--- src/rtl/axi_slv_pkg.sv ---
// Shared types and helpers for the AXI slave memory responder.
// Response codes, FSM state types and the transfer-size check.
package axi_slv_pkg;

    localparam logic [1:0] RESP_OKAY   = 2'b00;
    localparam logic [1:0] RESP_SLVERR = 2'b10;

    typedef enum logic [1:0] {W_IDLE, W_DATA, W_RESP} wr_state_t;
    typedef enum logic {R_IDLE, R_DATA} rd_state_t;

    // A transfer size is usable only when it moves exactly one full data word.
    function automatic logic size_ok(input logic [2:0] size, input int data_width);
        return (8 << size) == data_width;
    endfunction

endpackage

--- src/rtl/axi_slave_mem_responder_if.sv ---
// AXI bus bundle between a master driver and the memory responder.
// Carries AW/W/B/AR/R channels; clock and reset travel separately.
interface axi_slave_mem_responder_if #(
    parameter int DATA_WIDTH = 16,
    parameter int ADD_WIDTH  = 8,
    parameter int ID_WIDTH   = 8
);
    localparam int BYTES = DATA_WIDTH / 8;

    logic                  awvalid;
    logic                  awready;
    logic [ADD_WIDTH-1:0]  awaddr;
    logic [7:0]            awlen;
    logic [2:0]            awsize;
    logic [ID_WIDTH-1:0]   awid;

    logic                  wvalid;
    logic                  wready;
    logic [DATA_WIDTH-1:0] wdata;
    logic [BYTES-1:0]      wstrb;
    logic                  wlast;
    logic [ID_WIDTH-1:0]   wid;

    logic                  bvalid;
    logic                  bready;
    logic [ID_WIDTH-1:0]   bid;
    logic [1:0]            bresp;

    logic                  arvalid;
    logic                  arready;
    logic [ADD_WIDTH-1:0]  araddr;
    logic [7:0]            arlen;
    logic [2:0]            arsize;
    logic [ID_WIDTH-1:0]   arid;

    logic                  rvalid;
    logic                  rready;
    logic [DATA_WIDTH-1:0] rdata;
    logic                  rlast;
    logic [ID_WIDTH-1:0]   rid;
    logic [1:0]            rresp;

    modport slave (
        input  awvalid, awaddr, awlen, awsize, awid,
        output awready,
        input  wvalid, wdata, wstrb, wlast, wid,
        output wready,
        output bvalid, bid, bresp,
        input  bready,
        input  arvalid, araddr, arlen, arsize, arid,
        output arready,
        output rvalid, rdata, rlast, rid, rresp,
        input  rready
    );

    modport master (
        output awvalid, awaddr, awlen, awsize, awid,
        input  awready,
        output wvalid, wdata, wstrb, wlast, wid,
        input  wready,
        input  bvalid, bid, bresp,
        output bready,
        output arvalid, araddr, arlen, arsize, arid,
        input  arready,
        input  rvalid, rdata, rlast, rid, rresp,
        output rready
    );

endinterface

--- src/rtl/axi_slv_mem.sv ---
// Word-organised storage with one byte-strobed synchronous write port
// and one asynchronous read port. Contents are never reset.
module axi_slv_mem #(
    parameter int DATA_WIDTH = 16,
    parameter int DEPTH      = 128,
    localparam int BYTES     = DATA_WIDTH / 8,
    localparam int IDX_W     = $clog2(DEPTH)
) (
    input  logic                  clk,
    input  logic                  we,
    input  logic [IDX_W-1:0]      waddr,
    input  logic [DATA_WIDTH-1:0] wdata,
    input  logic [BYTES-1:0]      wstrb,
    input  logic [IDX_W-1:0]      raddr,
    output logic [DATA_WIDTH-1:0] rdata
);

    logic [DATA_WIDTH-1:0] mem [DEPTH];

    always_ff @(posedge clk) begin
        if (we) begin
            for (int i = 0; i < BYTES; i++) begin
                if (wstrb[i]) mem[waddr][i*8 +: 8] <= wdata[i*8 +: 8];
            end
        end
    end

    assign rdata = mem[raddr];

endmodule

--- src/rtl/axi_slave_mem_responder.sv ---
// AXI slave endpoint backed by a byte-strobed word memory with INCR bursts.
// Write (AW/W/B) and read (AR/R) paths run as independent FSMs.
module axi_slave_mem_responder
    import axi_slv_pkg::*;
#(
    parameter int DATA_WIDTH = 16,
    parameter int ADD_WIDTH  = 8,
    parameter int ID_WIDTH   = 8
) (
    input logic                      aclk,
    input logic                      areset,
    axi_slave_mem_responder_if.slave bus
);

    localparam int BYTES = DATA_WIDTH / 8;
    localparam int LSB   = $clog2(BYTES);
    localparam int IDX_W = ADD_WIDTH - LSB;
    localparam int DEPTH = 1 << IDX_W;
    localparam logic [IDX_W-1:0] IDX_ONE = 1;

    wr_state_t             wr_state;
    logic                  awready_q, wready_q, bvalid_q;
    logic [1:0]            bresp_q;
    logic [ID_WIDTH-1:0]   wr_id;
    logic [IDX_W-1:0]      wr_idx;
    logic [7:0]            wr_len, wr_cnt;
    logic                  wr_err, wr_size_ok;
    logic                  w_beat, w_beat_err, mem_we;

    rd_state_t             rd_state;
    logic                  arready_q, rvalid_q, rlast_q;
    logic [1:0]            rresp_q;
    logic [ID_WIDTH-1:0]   rd_id;
    logic [DATA_WIDTH-1:0] rdata_q, mem_rdata, rd_word;
    logic [IDX_W-1:0]      rd_idx, rd_raddr;
    logic [7:0]            rd_len, rd_cnt;
    logic                  rd_size_ok;

    // Address bits below the word boundary carry no meaning here.
    logic unused_addr_bits;
    assign unused_addr_bits = ^{bus.awaddr, bus.araddr};

    assign w_beat     = (wr_state == W_DATA) && bus.wvalid && wready_q;
    assign w_beat_err = (bus.wid != wr_id) || (bus.wlast != (wr_cnt == wr_len));
    assign mem_we     = w_beat && wr_size_ok;

    assign rd_raddr = (rd_state == R_IDLE) ? bus.araddr[ADD_WIDTH-1:LSB] : rd_idx + IDX_ONE;

    // Forward a same-cycle write so the next loaded beat sees post-write data.
    always_comb begin
        rd_word = mem_rdata;
        if (mem_we && (wr_idx == rd_raddr)) begin
            for (int i = 0; i < BYTES; i++) begin
                if (bus.wstrb[i]) rd_word[i*8 +: 8] = bus.wdata[i*8 +: 8];
            end
        end
    end

    axi_slv_mem #(
        .DATA_WIDTH (DATA_WIDTH),
        .DEPTH      (DEPTH)
    ) u_mem (
        .clk   (aclk),
        .we    (mem_we),
        .waddr (wr_idx),
        .wdata (bus.wdata),
        .wstrb (bus.wstrb),
        .raddr (rd_raddr),
        .rdata (mem_rdata)
    );

    always_ff @(posedge aclk or negedge areset) begin
        if (!areset) begin
            wr_state   <= W_IDLE;
            awready_q  <= 1'b0;
            wready_q   <= 1'b0;
            bvalid_q   <= 1'b0;
            bresp_q    <= RESP_OKAY;
            wr_id      <= '0;
            wr_idx     <= '0;
            wr_len     <= '0;
            wr_cnt     <= '0;
            wr_err     <= 1'b0;
            wr_size_ok <= 1'b0;
        end else begin
            case (wr_state)
                W_IDLE: begin
                    awready_q <= 1'b1;
                    if (bus.awvalid && awready_q) begin
                        awready_q  <= 1'b0;
                        wready_q   <= 1'b1;
                        wr_id      <= bus.awid;
                        wr_idx     <= bus.awaddr[ADD_WIDTH-1:LSB];
                        wr_len     <= bus.awlen;
                        wr_cnt     <= '0;
                        wr_err     <= 1'b0;
                        wr_size_ok <= size_ok(bus.awsize, DATA_WIDTH);
                        wr_state   <= W_DATA;
                    end
                end
                W_DATA: begin
                    if (w_beat) begin
                        wr_idx <= wr_idx + IDX_ONE;
                        wr_cnt <= wr_cnt + 8'd1;
                        if (w_beat_err || !wr_size_ok) wr_err <= 1'b1;
                        // Beat count alone terminates the burst; a bad wlast only flags an error.
                        if (wr_cnt == wr_len) begin
                            wready_q <= 1'b0;
                            bvalid_q <= 1'b1;
                            bresp_q  <= (wr_err || w_beat_err || !wr_size_ok) ? RESP_SLVERR : RESP_OKAY;
                            wr_state <= W_RESP;
                        end
                    end
                end
                W_RESP: begin
                    if (bus.bready) begin
                        bvalid_q  <= 1'b0;
                        awready_q <= 1'b1;
                        wr_state  <= W_IDLE;
                    end
                end
                default: wr_state <= W_IDLE;
            endcase
        end
    end

    always_ff @(posedge aclk or negedge areset) begin
        if (!areset) begin
            rd_state   <= R_IDLE;
            arready_q  <= 1'b0;
            rvalid_q   <= 1'b0;
            rlast_q    <= 1'b0;
            rresp_q    <= RESP_OKAY;
            rd_id      <= '0;
            rdata_q    <= '0;
            rd_idx     <= '0;
            rd_len     <= '0;
            rd_cnt     <= '0;
            rd_size_ok <= 1'b0;
        end else begin
            case (rd_state)
                R_IDLE: begin
                    arready_q <= 1'b1;
                    if (bus.arvalid && arready_q) begin
                        arready_q  <= 1'b0;
                        rvalid_q   <= 1'b1;
                        rd_id      <= bus.arid;
                        rd_idx     <= bus.araddr[ADD_WIDTH-1:LSB];
                        rd_len     <= bus.arlen;
                        rd_cnt     <= '0;
                        rlast_q    <= (bus.arlen == 8'd0);
                        rd_size_ok <= size_ok(bus.arsize, DATA_WIDTH);
                        rresp_q    <= size_ok(bus.arsize, DATA_WIDTH) ? RESP_OKAY : RESP_SLVERR;
                        rdata_q    <= size_ok(bus.arsize, DATA_WIDTH) ? rd_word : '0;
                        rd_state   <= R_DATA;
                    end
                end
                R_DATA: begin
                    if (rvalid_q && bus.rready) begin
                        if (rlast_q) begin
                            rvalid_q  <= 1'b0;
                            rlast_q   <= 1'b0;
                            arready_q <= 1'b1;
                            rd_state  <= R_IDLE;
                        end else begin
                            rd_idx  <= rd_idx + IDX_ONE;
                            rd_cnt  <= rd_cnt + 8'd1;
                            rlast_q <= ((rd_cnt + 8'd1) == rd_len);
                            rdata_q <= rd_size_ok ? rd_word : '0;
                        end
                    end
                end
                default: rd_state <= R_IDLE;
            endcase
        end
    end

    assign bus.awready = awready_q;
    assign bus.wready  = wready_q;
    assign bus.bvalid  = bvalid_q;
    assign bus.bid     = wr_id;
    assign bus.bresp   = bresp_q;
    assign bus.arready = arready_q;
    assign bus.rvalid  = rvalid_q;
    assign bus.rdata   = rdata_q;
    assign bus.rlast   = rlast_q;
    assign bus.rid     = rd_id;
    assign bus.rresp   = rresp_q;

endmodule
--- src/flat_wrapper.sv ---
// flat-port wrapper written by rule: the top's interface ports become plain ports
module axi_slave_mem_responder_flat import axi_slv_pkg::*;
#(
    parameter int DATA_WIDTH = 16,
    parameter int ADD_WIDTH  = 8,
    parameter int ID_WIDTH   = 8
)
  (aclk, areset, bus_awvalid, bus_awaddr, bus_awlen, bus_awsize, bus_awid, bus_awready, bus_wvalid, bus_wdata, bus_wstrb, bus_wlast, bus_wid, bus_wready, bus_bvalid, bus_bid, bus_bresp, bus_bready, bus_arvalid, bus_araddr, bus_arlen, bus_arsize, bus_arid, bus_arready, bus_rvalid, bus_rdata, bus_rlast, bus_rid, bus_rresp, bus_rready);
  axi_slave_mem_responder_if #(.DATA_WIDTH(DATA_WIDTH), .ADD_WIDTH(ADD_WIDTH), .ID_WIDTH(ID_WIDTH)) bus_i ();
  input logic aclk;
  input logic areset;
  input wire logic [$bits(bus_i.awvalid)-1:0] bus_awvalid;
  input wire logic [$bits(bus_i.awaddr)-1:0] bus_awaddr;
  input wire logic [$bits(bus_i.awlen)-1:0] bus_awlen;
  input wire logic [$bits(bus_i.awsize)-1:0] bus_awsize;
  input wire logic [$bits(bus_i.awid)-1:0] bus_awid;
  output wire logic [$bits(bus_i.awready)-1:0] bus_awready;
  input wire logic [$bits(bus_i.wvalid)-1:0] bus_wvalid;
  input wire logic [$bits(bus_i.wdata)-1:0] bus_wdata;
  input wire logic [$bits(bus_i.wstrb)-1:0] bus_wstrb;
  input wire logic [$bits(bus_i.wlast)-1:0] bus_wlast;
  input wire logic [$bits(bus_i.wid)-1:0] bus_wid;
  output wire logic [$bits(bus_i.wready)-1:0] bus_wready;
  output wire logic [$bits(bus_i.bvalid)-1:0] bus_bvalid;
  output wire logic [$bits(bus_i.bid)-1:0] bus_bid;
  output wire logic [$bits(bus_i.bresp)-1:0] bus_bresp;
  input wire logic [$bits(bus_i.bready)-1:0] bus_bready;
  input wire logic [$bits(bus_i.arvalid)-1:0] bus_arvalid;
  input wire logic [$bits(bus_i.araddr)-1:0] bus_araddr;
  input wire logic [$bits(bus_i.arlen)-1:0] bus_arlen;
  input wire logic [$bits(bus_i.arsize)-1:0] bus_arsize;
  input wire logic [$bits(bus_i.arid)-1:0] bus_arid;
  output wire logic [$bits(bus_i.arready)-1:0] bus_arready;
  output wire logic [$bits(bus_i.rvalid)-1:0] bus_rvalid;
  output wire logic [$bits(bus_i.rdata)-1:0] bus_rdata;
  output wire logic [$bits(bus_i.rlast)-1:0] bus_rlast;
  output wire logic [$bits(bus_i.rid)-1:0] bus_rid;
  output wire logic [$bits(bus_i.rresp)-1:0] bus_rresp;
  input wire logic [$bits(bus_i.rready)-1:0] bus_rready;
  assign bus_i.awvalid = bus_awvalid;
  assign bus_i.awaddr = bus_awaddr;
  assign bus_i.awlen = bus_awlen;
  assign bus_i.awsize = bus_awsize;
  assign bus_i.awid = bus_awid;
  assign bus_awready = bus_i.awready;
  assign bus_i.wvalid = bus_wvalid;
  assign bus_i.wdata = bus_wdata;
  assign bus_i.wstrb = bus_wstrb;
  assign bus_i.wlast = bus_wlast;
  assign bus_i.wid = bus_wid;
  assign bus_wready = bus_i.wready;
  assign bus_bvalid = bus_i.bvalid;
  assign bus_bid = bus_i.bid;
  assign bus_bresp = bus_i.bresp;
  assign bus_i.bready = bus_bready;
  assign bus_i.arvalid = bus_arvalid;
  assign bus_i.araddr = bus_araddr;
  assign bus_i.arlen = bus_arlen;
  assign bus_i.arsize = bus_arsize;
  assign bus_i.arid = bus_arid;
  assign bus_arready = bus_i.arready;
  assign bus_rvalid = bus_i.rvalid;
  assign bus_rdata = bus_i.rdata;
  assign bus_rlast = bus_i.rlast;
  assign bus_rid = bus_i.rid;
  assign bus_rresp = bus_i.rresp;
  assign bus_i.rready = bus_rready;
  axi_slave_mem_responder #(.DATA_WIDTH(DATA_WIDTH), .ADD_WIDTH(ADD_WIDTH), .ID_WIDTH(ID_WIDTH)) u_core (.aclk(aclk), .areset(areset), .bus(bus_i));
endmodule
--- config.mk ---
export PLATFORM = asap7
export DESIGN_NAME = axi_slave_mem_responder_flat
export DESIGN_NICKNAME = d
export VERILOG_FILES = /design/src/rtl/axi_slv_pkg.sv /design/src/rtl/axi_slave_mem_responder_if.sv /design/src/rtl/axi_slv_mem.sv /design/src/rtl/axi_slave_mem_responder.sv /design/src/flat_wrapper.sv
export SDC_FILE = /design/constraint.sdc
export NUM_CORES = 2
export LEC_CHECK = 0
export BUFFER_PORTS_ARGS = -buffer_cell BUFx2_ASAP7_75t_R
export CAP_MARGIN = 20
export CORE_UTILIZATION = 45
export CORNER = BC
export CTS_CLUSTER_DIAMETER = 20
export DETAILED_ROUTE_END_ITERATION = 12
export PLACE_DENSITY = 0.61
export SYNTH_ARGS = -nofsm -noshare
export SYNTH_HDL_FRONTEND = slang
export SYNTH_HIERARCHICAL = 1
export SYNTH_MINIMUM_KEEP_SIZE = 0
export SYNTH_SLANG_ARGS = --single-unit
--- constraint.sdc ---
# times in ps, capacitances in fF
create_clock -name aclk -period 850 [get_ports aclk]
set_input_delay 170 -clock aclk [delete_from_list [all_inputs] [get_ports aclk]]
set_output_delay 170 -clock aclk [all_outputs]
set_load 0.5 [all_outputs]
--- asap7_excerpts/config.mk ---
# Excerpt of asap7/config.mk
# The design's config.mk overrides what is set with ?=.
export DONT_USE_CELLS          = *x1p*_ASAP7* *xp*_ASAP7*
export DONT_USE_CELLS          += SDF* ICG*
export PLACE_DENSITY ?= 0.60
export MIN_ROUTING_LAYER       ?= M2
export MIN_CLK_ROUTING_LAYER   ?= M4
export MAX_ROUTING_LAYER       ?= M7
--- asap7_excerpts/tech.lef ---
# Excerpt of asap7/lef/asap7_tech_1x_201209.lef
LAYER M1
  TYPE ROUTING ;
  DIRECTION VERTICAL ;
  PITCH 0.036 ;
  WIDTH 0.018 ;
END M1
LAYER M2
  TYPE ROUTING ;
  DIRECTION HORIZONTAL ;
  WIDTH 0.018 ;
  PITCH 0.045 0.036 ;
END M2
LAYER M3
  TYPE ROUTING ;
  DIRECTION VERTICAL ;
  PITCH 0.036 ;
  WIDTH 0.018 ;
END M3
LAYER M4
  TYPE ROUTING ;
  DIRECTION HORIZONTAL ;
  PITCH 0.048 ;
  WIDTH 0.024 ;
END M4
LAYER M5
  TYPE ROUTING ;
  DIRECTION VERTICAL ;
  PITCH 0.048 ;
  WIDTH 0.024 ;
END M5
LAYER M6
  TYPE ROUTING ;
  DIRECTION HORIZONTAL ;
  PITCH 0.064 ;
  WIDTH 0.032 ;
END M6
LAYER M7
  TYPE ROUTING ;
  DIRECTION VERTICAL ;
  PITCH 0.064 ;
  WIDTH 0.032 ;
  TYPE ROUTING ;
  DIRECTION VERTICAL ;
END M7
# Excerpt of asap7/lef/asap7sc7p5t_28_R_1x_220121a.lef
SITE asap7sc7p5t
  CLASS CORE ;
  SIZE 0.054 BY 0.270 ;
END asap7sc7p5t
--- asap7_excerpts/setRC.tcl ---
# Excerpt of asap7/setRC.tcl
# Resistance in kohm and capacitance in fF, per um of wire. Final timing uses extracted values instead.
set_layer_rc -layer M2 -resistance 4.62311E-02 -capacitance 1.84542E-01
set_layer_rc -layer M3 -resistance 3.63251E-02 -capacitance 1.53955E-01
set_layer_rc -layer M4 -resistance 2.03083E-02 -capacitance 1.89434E-01
set_layer_rc -layer M5 -resistance 1.93005E-02 -capacitance 1.71593E-01
set_layer_rc -layer M6 -resistance 1.18619E-02 -capacitance 1.76146E-01
set_layer_rc -layer M7 -resistance 1.25311E-02 -capacitance 1.47030E-01
set_wire_rc -signal -resistance 3.23151E-02 -capacitance 1.73323E-01
set_wire_rc -clock -resistance 5.13971E-02 -capacitance 1.44549E-01
--- asap7_excerpts/cells.lib ---
/* Excerpt of the cell library that the flow read, with its values unchanged. It holds, for a
   selection of cell families, the type with the most instances after synthesis. Some cells of the
   worst setup path after synthesis are included. Some of that path's arcs have their delay table,
   with only the index points near the path's slews and loads. Of an arc's conditions, only those
   that set its delay on the path are kept. The other tables are samples, cut to their first index
   points. Units and nominal conditions, the same in each file, are given once. Other cells,
   attributes and tables are omitted. */
/* asap7/lib/NLDM/asap7sc7p5t_AO_RVT_FF_nldm_211120.lib.gz */
library (asap7sc7p5t_AO_RVT_FF_nldm_211120) {
  delay_model : table_lookup;
  capacitive_load_unit (1,ff);
  leakage_power_unit : "1pW";
  time_unit : "1ps";
  voltage_unit : "1V";
  nom_temperature : 0;
  nom_voltage : 0.77;
  operating_conditions (PVT_0P77V_0C) {
    process : 1;
    temperature : 0;
    voltage : 0.77;
  }
  lu_table_template (delay_template_7x7_x1) {
    variable_1 : input_net_transition;
    variable_2 : total_output_net_capacitance;
  }
  cell (AO211x2_ASAP7_75t_R) {
    area : 0.23328;
    pin (Y) {
      direction : output;
      function : "(A1 * A2) + (B) + (C)";
      max_capacitance : 92.16;
      timing () {
        related_pin : "C";
        timing_sense : positive_unate;
        timing_type : combinational;
        when : "(A1 * !A2 * !B)";
        cell_fall (delay_template_7x7_x1) {
          index_1 ("5, 10");
          index_2 ("1.44, 2.88");
          values ( \
            "16.0451, 18.5376", \
            "17.4305, 19.9253" \
          );
        }
      }
    }
    pin (A1) {
      direction : input;
      capacitance : 0.99904;
      rise_capacitance : 0.983469;
      fall_capacitance : 0.99904;
    }
    pin (A2) {
      direction : input;
      capacitance : 0.946684;
      rise_capacitance : 0.937693;
      fall_capacitance : 0.946684;
    }
    pin (B) {
      direction : input;
      capacitance : 0.903784;
      rise_capacitance : 0.888468;
      fall_capacitance : 0.903784;
    }
    pin (C) {
      direction : input;
      capacitance : 0.944065;
      rise_capacitance : 0.944065;
      fall_capacitance : 0.942056;
    }
  }
  cell (AO21x1_ASAP7_75t_R) {
    area : 0.08748;
    leakage_power () {
      value : 82.0151;
    }
    pin (Y) {
      direction : output;
      function : "(A1 * A2) + (B)";
      max_capacitance : 46.08;
    }
    pin (A1) {
      direction : input;
      capacitance : 0.620008;
      rise_capacitance : 0.620008;
      fall_capacitance : 0.611597;
    }
    pin (A2) {
      direction : input;
      capacitance : 0.634173;
      rise_capacitance : 0.634173;
      fall_capacitance : 0.634001;
    }
    pin (B) {
      direction : input;
      capacitance : 0.634463;
      rise_capacitance : 0.626818;
      fall_capacitance : 0.634463;
    }
  }
}
/* asap7/lib/NLDM/asap7sc7p5t_INVBUF_RVT_FF_nldm_220122.lib.gz */
library (asap7sc7p5t_INVBUF_RVT_FF_nldm_211120) {
  lu_table_template (delay_template_7x7_x1) {
    variable_1 : input_net_transition;
    variable_2 : total_output_net_capacitance;
  }
  cell (BUFx2_ASAP7_75t_R) {
    area : 0.0729;
    leakage_power () {
      value : 86.9786;
    }
    pin (Y) {
      direction : output;
      function : "A";
      max_capacitance : 92.16;
    }
    pin (A) {
      direction : input;
      capacitance : 0.577042;
      rise_capacitance : 0.577042;
      fall_capacitance : 0.576706;
    }
  }
  cell (BUFx3_ASAP7_75t_R) {
    area : 0.08748;
    pin (Y) {
      direction : output;
      function : "A";
      max_capacitance : 92.16;
      timing () {
        related_pin : "A";
        timing_sense : positive_unate;
        timing_type : combinational;
        cell_rise (delay_template_7x7_x1) {
          index_1 ("10, 20");
          index_2 ("5.76, 11.52, 23.04");
          values ( \
            "17.6644, 22.9715, 33.2555", \
            "20.3944, 25.6585, 35.9459" \
          );
        }
      }
    }
    pin (A) {
      direction : input;
      capacitance : 0.693513;
      rise_capacitance : 0.693366;
      fall_capacitance : 0.693513;
    }
  }
}
/* asap7/lib/NLDM/asap7sc7p5t_OA_RVT_FF_nldm_211120.lib.gz */
library (asap7sc7p5t_OA_RVT_FF_nldm_211120) {
  lu_table_template (delay_template_7x7_x1) {
    variable_1 : input_net_transition;
    variable_2 : total_output_net_capacitance;
  }
  cell (OA211x2_ASAP7_75t_R) {
    area : 0.11664;
    pin (Y) {
      direction : output;
      function : "(A1 * B * C) + (A2 * B * C)";
      max_capacitance : 92.16;
      timing () {
        related_pin : "B";
        timing_sense : positive_unate;
        timing_type : combinational;
        when : "(A1 * A2 * C)";
        cell_fall (delay_template_7x7_x1) {
          index_1 ("5, 10");
          index_2 ("1.44, 2.88");
          values ( \
            "25.5709, 28.4498", \
            "27.1545, 30.0301" \
          );
        }
      }
    }
    pin (A1) {
      direction : input;
      capacitance : 0.541166;
      rise_capacitance : 0.536639;
      fall_capacitance : 0.541166;
    }
    pin (A2) {
      direction : input;
      capacitance : 0.570419;
      rise_capacitance : 0.570067;
      fall_capacitance : 0.570419;
    }
    pin (B) {
      direction : input;
      capacitance : 0.437017;
      rise_capacitance : 0.437017;
      fall_capacitance : 0.430291;
    }
    pin (C) {
      direction : input;
      capacitance : 0.447261;
      rise_capacitance : 0.447261;
      fall_capacitance : 0.439142;
    }
  }
}
/* asap7/lib/NLDM/asap7sc7p5t_SIMPLE_RVT_FF_nldm_211120.lib.gz */
library (asap7sc7p5t_SIMPLE_RVT_FF_nldm_250407) {
  lu_table_template (delay_template_7x7) {
    variable_1 : input_net_transition;
    variable_2 : total_output_net_capacitance;
  }
  cell (AND2x2_ASAP7_75t_R) {
    area : 0.08748;
    pin (Y) {
      direction : output;
      function : "(A * B)";
      max_capacitance : 92.16;
      timing () {
        related_pin : "B";
        timing_sense : positive_unate;
        timing_type : combinational;
        cell_fall (delay_template_7x7) {
          index_1 ("5, 10");
          index_2 ("1.44, 2.88");
          values ( \
            "13.9294, 16.1726", \
            "15.5715, 17.8149" \
          );
        }
      }
    }
    pin (A) {
      direction : input;
      capacitance : 0.565527;
      rise_capacitance : 0.565527;
      fall_capacitance : 0.554236;
    }
    pin (B) {
      direction : input;
      capacitance : 0.577011;
      rise_capacitance : 0.576139;
      fall_capacitance : 0.577011;
    }
  }
  cell (NAND2x1_ASAP7_75t_R) {
    area : 0.08748;
    cell_leakage_power : 73.0228;
    leakage_power () {
      value : 73.0228;
    }
    pin (Y) {
      direction : output;
      function : "(!A) + (!B)";
      max_capacitance : 46.08;
    }
    pin (A) {
      direction : input;
      capacitance : 1.07898;
      rise_capacitance : 1.07898;
      fall_capacitance : 1.04531;
    }
    pin (B) {
      direction : input;
      capacitance : 1.08055;
      rise_capacitance : 1.07894;
      fall_capacitance : 1.08055;
    }
  }
  cell (NOR2x1_ASAP7_75t_R) {
    area : 0.08748;
    cell_leakage_power : 45.8729;
    leakage_power () {
      value : 45.8729;
    }
    pin (Y) {
      direction : output;
      function : "(!A * !B)";
      max_capacitance : 46.08;
    }
    pin (A) {
      direction : input;
      capacitance : 1.08944;
      rise_capacitance : 1.05275;
      fall_capacitance : 1.08944;
    }
    pin (B) {
      direction : input;
      capacitance : 1.10419;
      rise_capacitance : 1.10419;
      fall_capacitance : 1.10223;
    }
  }
  cell (OR4x1_ASAP7_75t_R) {
    area : 0.10206;
    pin (Y) {
      direction : output;
      function : "(A) + (B) + (C) + (D)";
      max_capacitance : 46.08;
      timing () {
        related_pin : "C";
        timing_sense : positive_unate;
        timing_type : combinational;
        cell_fall (delay_template_7x7) {
          index_1 ("10, 20, 40");
          index_2 ("0.72, 1.44");
          values ( \
            "25.9044, 28.7735", \
            "27.6714, 30.5369", \
            "30.6466, 33.6204" \
          );
        }
      }
    }
    pin (A) {
      direction : input;
      capacitance : 0.65693;
      rise_capacitance : 0.65693;
      fall_capacitance : 0.65538;
    }
    pin (B) {
      direction : input;
      capacitance : 0.613645;
      rise_capacitance : 0.602144;
      fall_capacitance : 0.613645;
    }
    pin (C) {
      direction : input;
      capacitance : 0.612334;
      rise_capacitance : 0.599666;
      fall_capacitance : 0.612334;
    }
    pin (D) {
      direction : input;
      capacitance : 0.630443;
      rise_capacitance : 0.61667;
      fall_capacitance : 0.630443;
    }
  }
}
/* asap7/lib/NLDM/asap7sc7p5t_SEQ_RVT_FF_nldm_220123.lib */
library (asap7sc7p5t_SEQ_RVT_FF_nldm_220123) {
  power_lut_template (passive_power_template_7x1) {
    variable_1 : input_transition_time;
  }
  cell (DFFHQNx1_ASAP7_75t_R) {
    area : 0.2916;
    leakage_power () {
      value : 150.698;
    }
    pin (QN) {
      direction : output;
      function : "IQN";
      max_capacitance : 46.08;
    }
    pin (CLK) {
      direction : input;
      capacitance : 0.52201;
      rise_capacitance : 0.517449;
      fall_capacitance : 0.52201;
      internal_power () {
        when : "(!D * !QN)";
        fall_power (passive_power_template_7x1) {
          index_1 ("5, 10");
          values ( \
            "0.729938, 0.724046" \
          );
        }
      }
    }
    pin (D) {
      direction : input;
      capacitance : 0.62135;
      rise_capacitance : 0.62135;
      fall_capacitance : 0.619256;
    }
    ff (IQN,IQNN) {
      clocked_on : "CLK";
      next_state : "!D";
    }
  }
}
# Cells and area after synthesis, for the excerpt's cell types
[synth_cells_by_type]
columns = ["cell", "n", "area_um2"]
rows = [
  ["DFFHQNx1", 2048, 597.197],
  ["AO21x1", 1986, 173.735],
  ["NOR2x1", 1712, 149.766],
  ["NAND2x1", 1162, 101.652],
  ["BUFx2", 920, 67.068],
  ["OA211x2", 853, 99.494],
  ["AND2x2", 393, 34.380],
  ["OR4x1", 167, 17.044],
  ["BUFx3", 92, 8.048],
  ["AO211x2", 19, 4.432],
  ["types not in the excerpt (40)", 2175, 214.049],
  ["total", 11527, 1466.865],
]

# Cell delays on the worst setup path before layout
# No wires, ideal clock.
[synth_launch]
kind = "in2reg"
port_arrival_ps = 170.0
[synth_arcs]
columns = ["cell", "pins", "edge_in_out", "input_transition_ps", "load_cap_fF", "cell_delay_ps"]
rows = [
  ["AND2x2", "B->Y", "fall->fall", 0.0, 0.63, 11.0],
  ["AO21x1", "B->Y", "fall->fall", 5.4, 2.87, 21.0],
  ["BUFx6f", "A->Y", "fall->fall", 17.8, 9.06, 19.0],
  ["INVx3", "A->Y", "fall->rise", 11.3, 4.84, 9.5],
  ["BUFx3", "A->Y", "rise->rise", 12.4, 5.89, 18.4],
  ["BUFx2", "A->Y", "rise->rise", 15.0, 7.93, 25.0],
  ["AO21x1", "A2->Y", "rise->rise", 26.4, 0.98, 17.6],
  ["AOI211x1", "A2->Y", "rise->fall", 9.7, 0.61, 12.4],
  ["OR4x1", "C->Y", "fall->fall", 16.6, 0.43, 25.9],
  ["OA211x2", "B->Y", "fall->fall", 8.4, 0.61, 25.0],
  ["OA33x2", "B1->Y", "fall->fall", 9.2, 0.44, 24.5],
  ["OA211x2", "C->Y", "fall->fall", 9.3, 1.02, 27.6],
  ["AO32x1", "A2->Y", "fall->fall", 10.2, 0.94, 22.2],
  ["AO211x2", "C->Y", "fall->fall", 9.8, 0.62, 16.0],
]
[synth_path_end]
arrival_ps = 445.1
required_time_ps = 844.9
slack_ps = 399.8

==> impl_metrics.json <==
{
  "grt_max_degree": 127,
  "reg2reg_depth": 13,
  "endpoint_kind": "flip-flop",
  "finish.instance_area_um2": 1500,
  "wl_per_cell_um": 3.13,
  "power_density_nw_per_um2": 10500,
  "multi_input_area_um2": 723,
  "yosys_warnings": 34,
  "numCtsBuffers": 109,
  "grt_use_total_pct": 12.1,
  "fin_crit_sh_pct": 82.5,
  "dp_slack_ps": 172,
  "numPortBuffers": 125,
  "finalWirelength_mm": 36.5,
  "postSynthCellCount": 11527,
  "yosys.area.top_type": "DFFHQNx1",
  "clkPwrFrac_pct": 22.5,
  "drt_iter0_markers": 2240,
  "maxSlewHeadroom_pct": -23.6,
  "synth_ff_type": "DFFHQNx1",
  "setup-violations-final": 0,
  "violations": "max-slew violations",
  "critPathBufInv": 4,
  "p_switching_w": 0.00572,
  "drt-m2-wl_mm": 14.4,
  "nFillCells": 15493,
  "layout_commonest_cell": "DFFHQNx1",
  "drv_slew": 43,
  "num_antenna_cells": 0,
  "crit_type": "flip-flop to flip-flop",
  "crit_chain": "INVx1 -> BUFx3 -> AO21x2 -> BUFx6f -> BUFx6f -> OA211x2 -> OA33x2 -> AO21x1 -> AO32x1 -> OA211x2 -> AO221x1 -> AO32x1 -> AO211x2",
  "whs_endpoint": "u_core/u_mem/mem[111][5]$_DFFE_PP_",
  "switching_share_pct": 36.5,
  "num_io_pins": 130,
  "outcome": "finished with violations",
  "setup_ws_ps": 149,
  "start_util_pct": 45.2,
  "die_h_um": 59.1,
  "clock_path_buffers": 3,
  "dpl_cell_area_um2": 1430,
  "nNetsFinal": 11026,
  "worstMarginPinSlew_ps": 395,
  "finalHoldViolations": 0,
  "rows": 211,
  "clock_skew_ps": 17.1,
  "instances_no_fill": 11662,
  "r2r-end": "u_core/bus.rdata[10]$_DFFE_PN0P_",
  "ctsHtreeMaxLevel": 3,
  "dp_hpwl_mm": 21.7,
  "dr_total_vias": 99632,
  "syn_to_final_growth_pct": 2.15,
  "regArea_um2": 632,
  "rsz0062_at_grt": "false",
  "min_period_ps": 701,
  "crit_path_start_kind": "flip-flop",
  "cts_tree": "built",
  "ant_nets": 0,
  "place_congestion": 0.576,
  "ys_ff_latch": 2140,
  "r2r-start": "u_core/rd_state$_DFF_PN0_",
  "path_max_fanout": 108,
  "dr_wl_m4_mm": 3.33,
  "fmax_mhz": 1430,
  "cts_setup_buffers": 0,
  "core_region_area_um2": 3250,
  "cpPeakStageDelay_ps": 114,
  "cp.arrival_ps": 783,
  "drive_gt1_share_pct": 21.8,
  "ys_seq_area_share_pct": 43.1,
  "synthTopCellsByArea": "DFFHQNx1 41%, AO21x1 12%, NOR2x1 10%",
  "p_leak_nw": 972,
  "ys_types": 50,
  "grt_pass1_vias": 86072,
  "grt_pass1_wl_mm": 52.5,
  "clk_pin_slew_ps": 17,
  "die_area_um2": 3490,
  "clk_latency_ps": 95,
  "cp_data_required_time_ps": 931,
  "irDropWorstVdd_mv": 5.89,
  "hp-start": "u_core/u_mem/mem[111][5]$_DFFE_PP_",
  "hold_buffers": 0,
  "wl_m3_mm": 18.0,
  "placed_cells": 11460,
  "p_comb_share_pct": 46.7,
  "syn_avg_cell_area_um2": 0.127,
  "cts-root-buf": "BUFx16f",
  "async_flop_share_pct": 4.30,
  "min_path_type": "flip-flop to flip-flop",
  "route.detailed.drc": 0,
  "cts_resized": 0,
  "tns_ps": 0,
  "synth_top_area_share_pct": 40.7,
  "clock-sinks": 2140,
  "power_frac_seq_pct": 30.8,
  "layout_common_cells": "2048 x DFFHQNx1, 1982 x AO21x1, 1711 x NOR2x1",
  "p_int_w": 0.00996,
  "grt-ovfl-total": 0,
  "slowest_stage": "DFFASRHQNx1",
  "top_layer": "M5",
  "min_path_cells": 1,
  "viasPerCell": 8.54,
  "die_w_um": 59.1,
  "critPathTopFamily": "compound AO/OA/AOI/OAI gates",
  "dr.pass1.iters": 6,
  "max_cap_violations": 0,
  "ff2ff_setup_slack_ps": 149,
  "synth_area_um2": 1470
}
[kinds of logic after synthesis]
family	after synthesis	synth area share (%)
other	2	0.00596
AOI/OAI and AO/OA	3621	25.2
buffers and inverters	1816	7.64
DFF	2140	43.1
and+or+nand+nor	3912	23.6
xor gates and xnor gates	36	0.394
[cell usage after synthesis (2+ instances only)]
library cell / count
OA33x2: 16
AO221x1: 23
AO222x2: 2
AOI22x1: 2
BUFx4f: 5
BUFx6f: 8
OA22x2: 2
INVx1: 785
NAND3x1: 2
XNOR2x2: 23
OAI22x1: 4
OR5x1: 14
AO32x1: 35
AO211x2: 19
OR2x2: 151
AND2x2: 393
DFFHQNx1: 2048
AOI211x1: 109
AND3x1: 168
AND5x2: 2
AO33x2: 26
BUFx3: 92
AND5x1: 4
INVx3: 2
AO21x1: 1986
OA21x2: 447
NOR2x1: 1712
AOI21x1: 45
OR4x1: 167
AO31x2: 7
BUFx2: 920
BUFx12f: 2
AND4x1: 31
OAI21x1: 35
AO22x1: 3
XOR2x2: 13
DFFASRHQNx1: 92
OA221x2: 5
OA211x2: 853
NAND2x1: 1162
OR3x1: 103
[registers in the layout, indices dropped and copies added, names as in the netlist, 8 cells and up]
| signal | flops |
|---|---|
| u_core/rd_len | 8 |
| u_core/wr_cnt | 8 |
| u_core/bus.bid | 8 |
| u_core/u_mem/mem | 2048 |
| u_core/bus.rid | 8 |
| u_core/rd_cnt | 8 |
| u_core/wr_len | 8 |
| u_core/bus.rdata | 16 |
[how the worst max path moves through the flow]
stage / endpoint / cells past startpoint / startpoint / slack, ps
2_1_floorplan: u_core/bus.rdata[14]$_DFFE_PN0P_ / 14 / bus_araddr[1] / 400
3_3_place_gp: u_core/bus.rdata[3]$_DFFE_PN0P_ / 12 / bus_araddr[2] / 177
3_5_place_dp: u_core/bus.rdata[5]$_DFFE_PN0P_ / 12 / bus_araddr[2] / 172
4_1_cts: u_core/bus.rdata[11]$_DFFE_PN0P_ / 10 / u_core/rd_state$_DFF_PN0_ / 219
5_1_grt: u_core/bus.rdata[10]$_DFFE_PN0P_ / 13 / u_core/rd_state$_DFF_PN0_ / 150
6_report: u_core/bus.rdata[10]$_DFFE_PN0P_ / 13 / u_core/rd_state$_DFF_PN0_ / 149
[stage by stage]
stage	util (%)	hold WS (ps)	total power, W
after floorplan	-	34.3	0.0109
after global placement	44.1	35.2	0.0122
after detailed placement	44.1	36.0	0.0122
after CTS	46.1	36.4	0.0156
after global routing	46.1	37.0	0.0161
final	46.1	36.2	0.0157
[power by group through the flow]
stage                     clock network (W)  logic [W]  registers, W
after global routing                0.00365    0.00756       0.00485
after floorplan                           0    0.00597       0.00492
after detailed placement                  0    0.00722       0.00497
after CTS                           0.00355    0.00725       0.00483
final                               0.00353    0.00732       0.00483
after global placement                    0    0.00722       0.00496
[cell type report]
cell class	instances	area share, %
Multi-Input combinational cell	7569	48.2
Sequential cell	2140	42.2
Clock buffer	173	4.01
Inverter	789	2.33
Timing Repair Buffer	235	1.47
Tap cell	635	1.24
Tie cell	94	0.274
Clock inverter	27	0.263
[routing by layer]
metal | global-route usage (%) | vias up
M7 | 0 | -
M6 | 0 | 0
M5 | 1.77 | 0
M4 | 2.11 | 491
M3 | 25.3 | 5749
M2 | 29.3 | 56200
M1 | - | 37192
No activity file was read; power rests on OpenSTA's default activity.
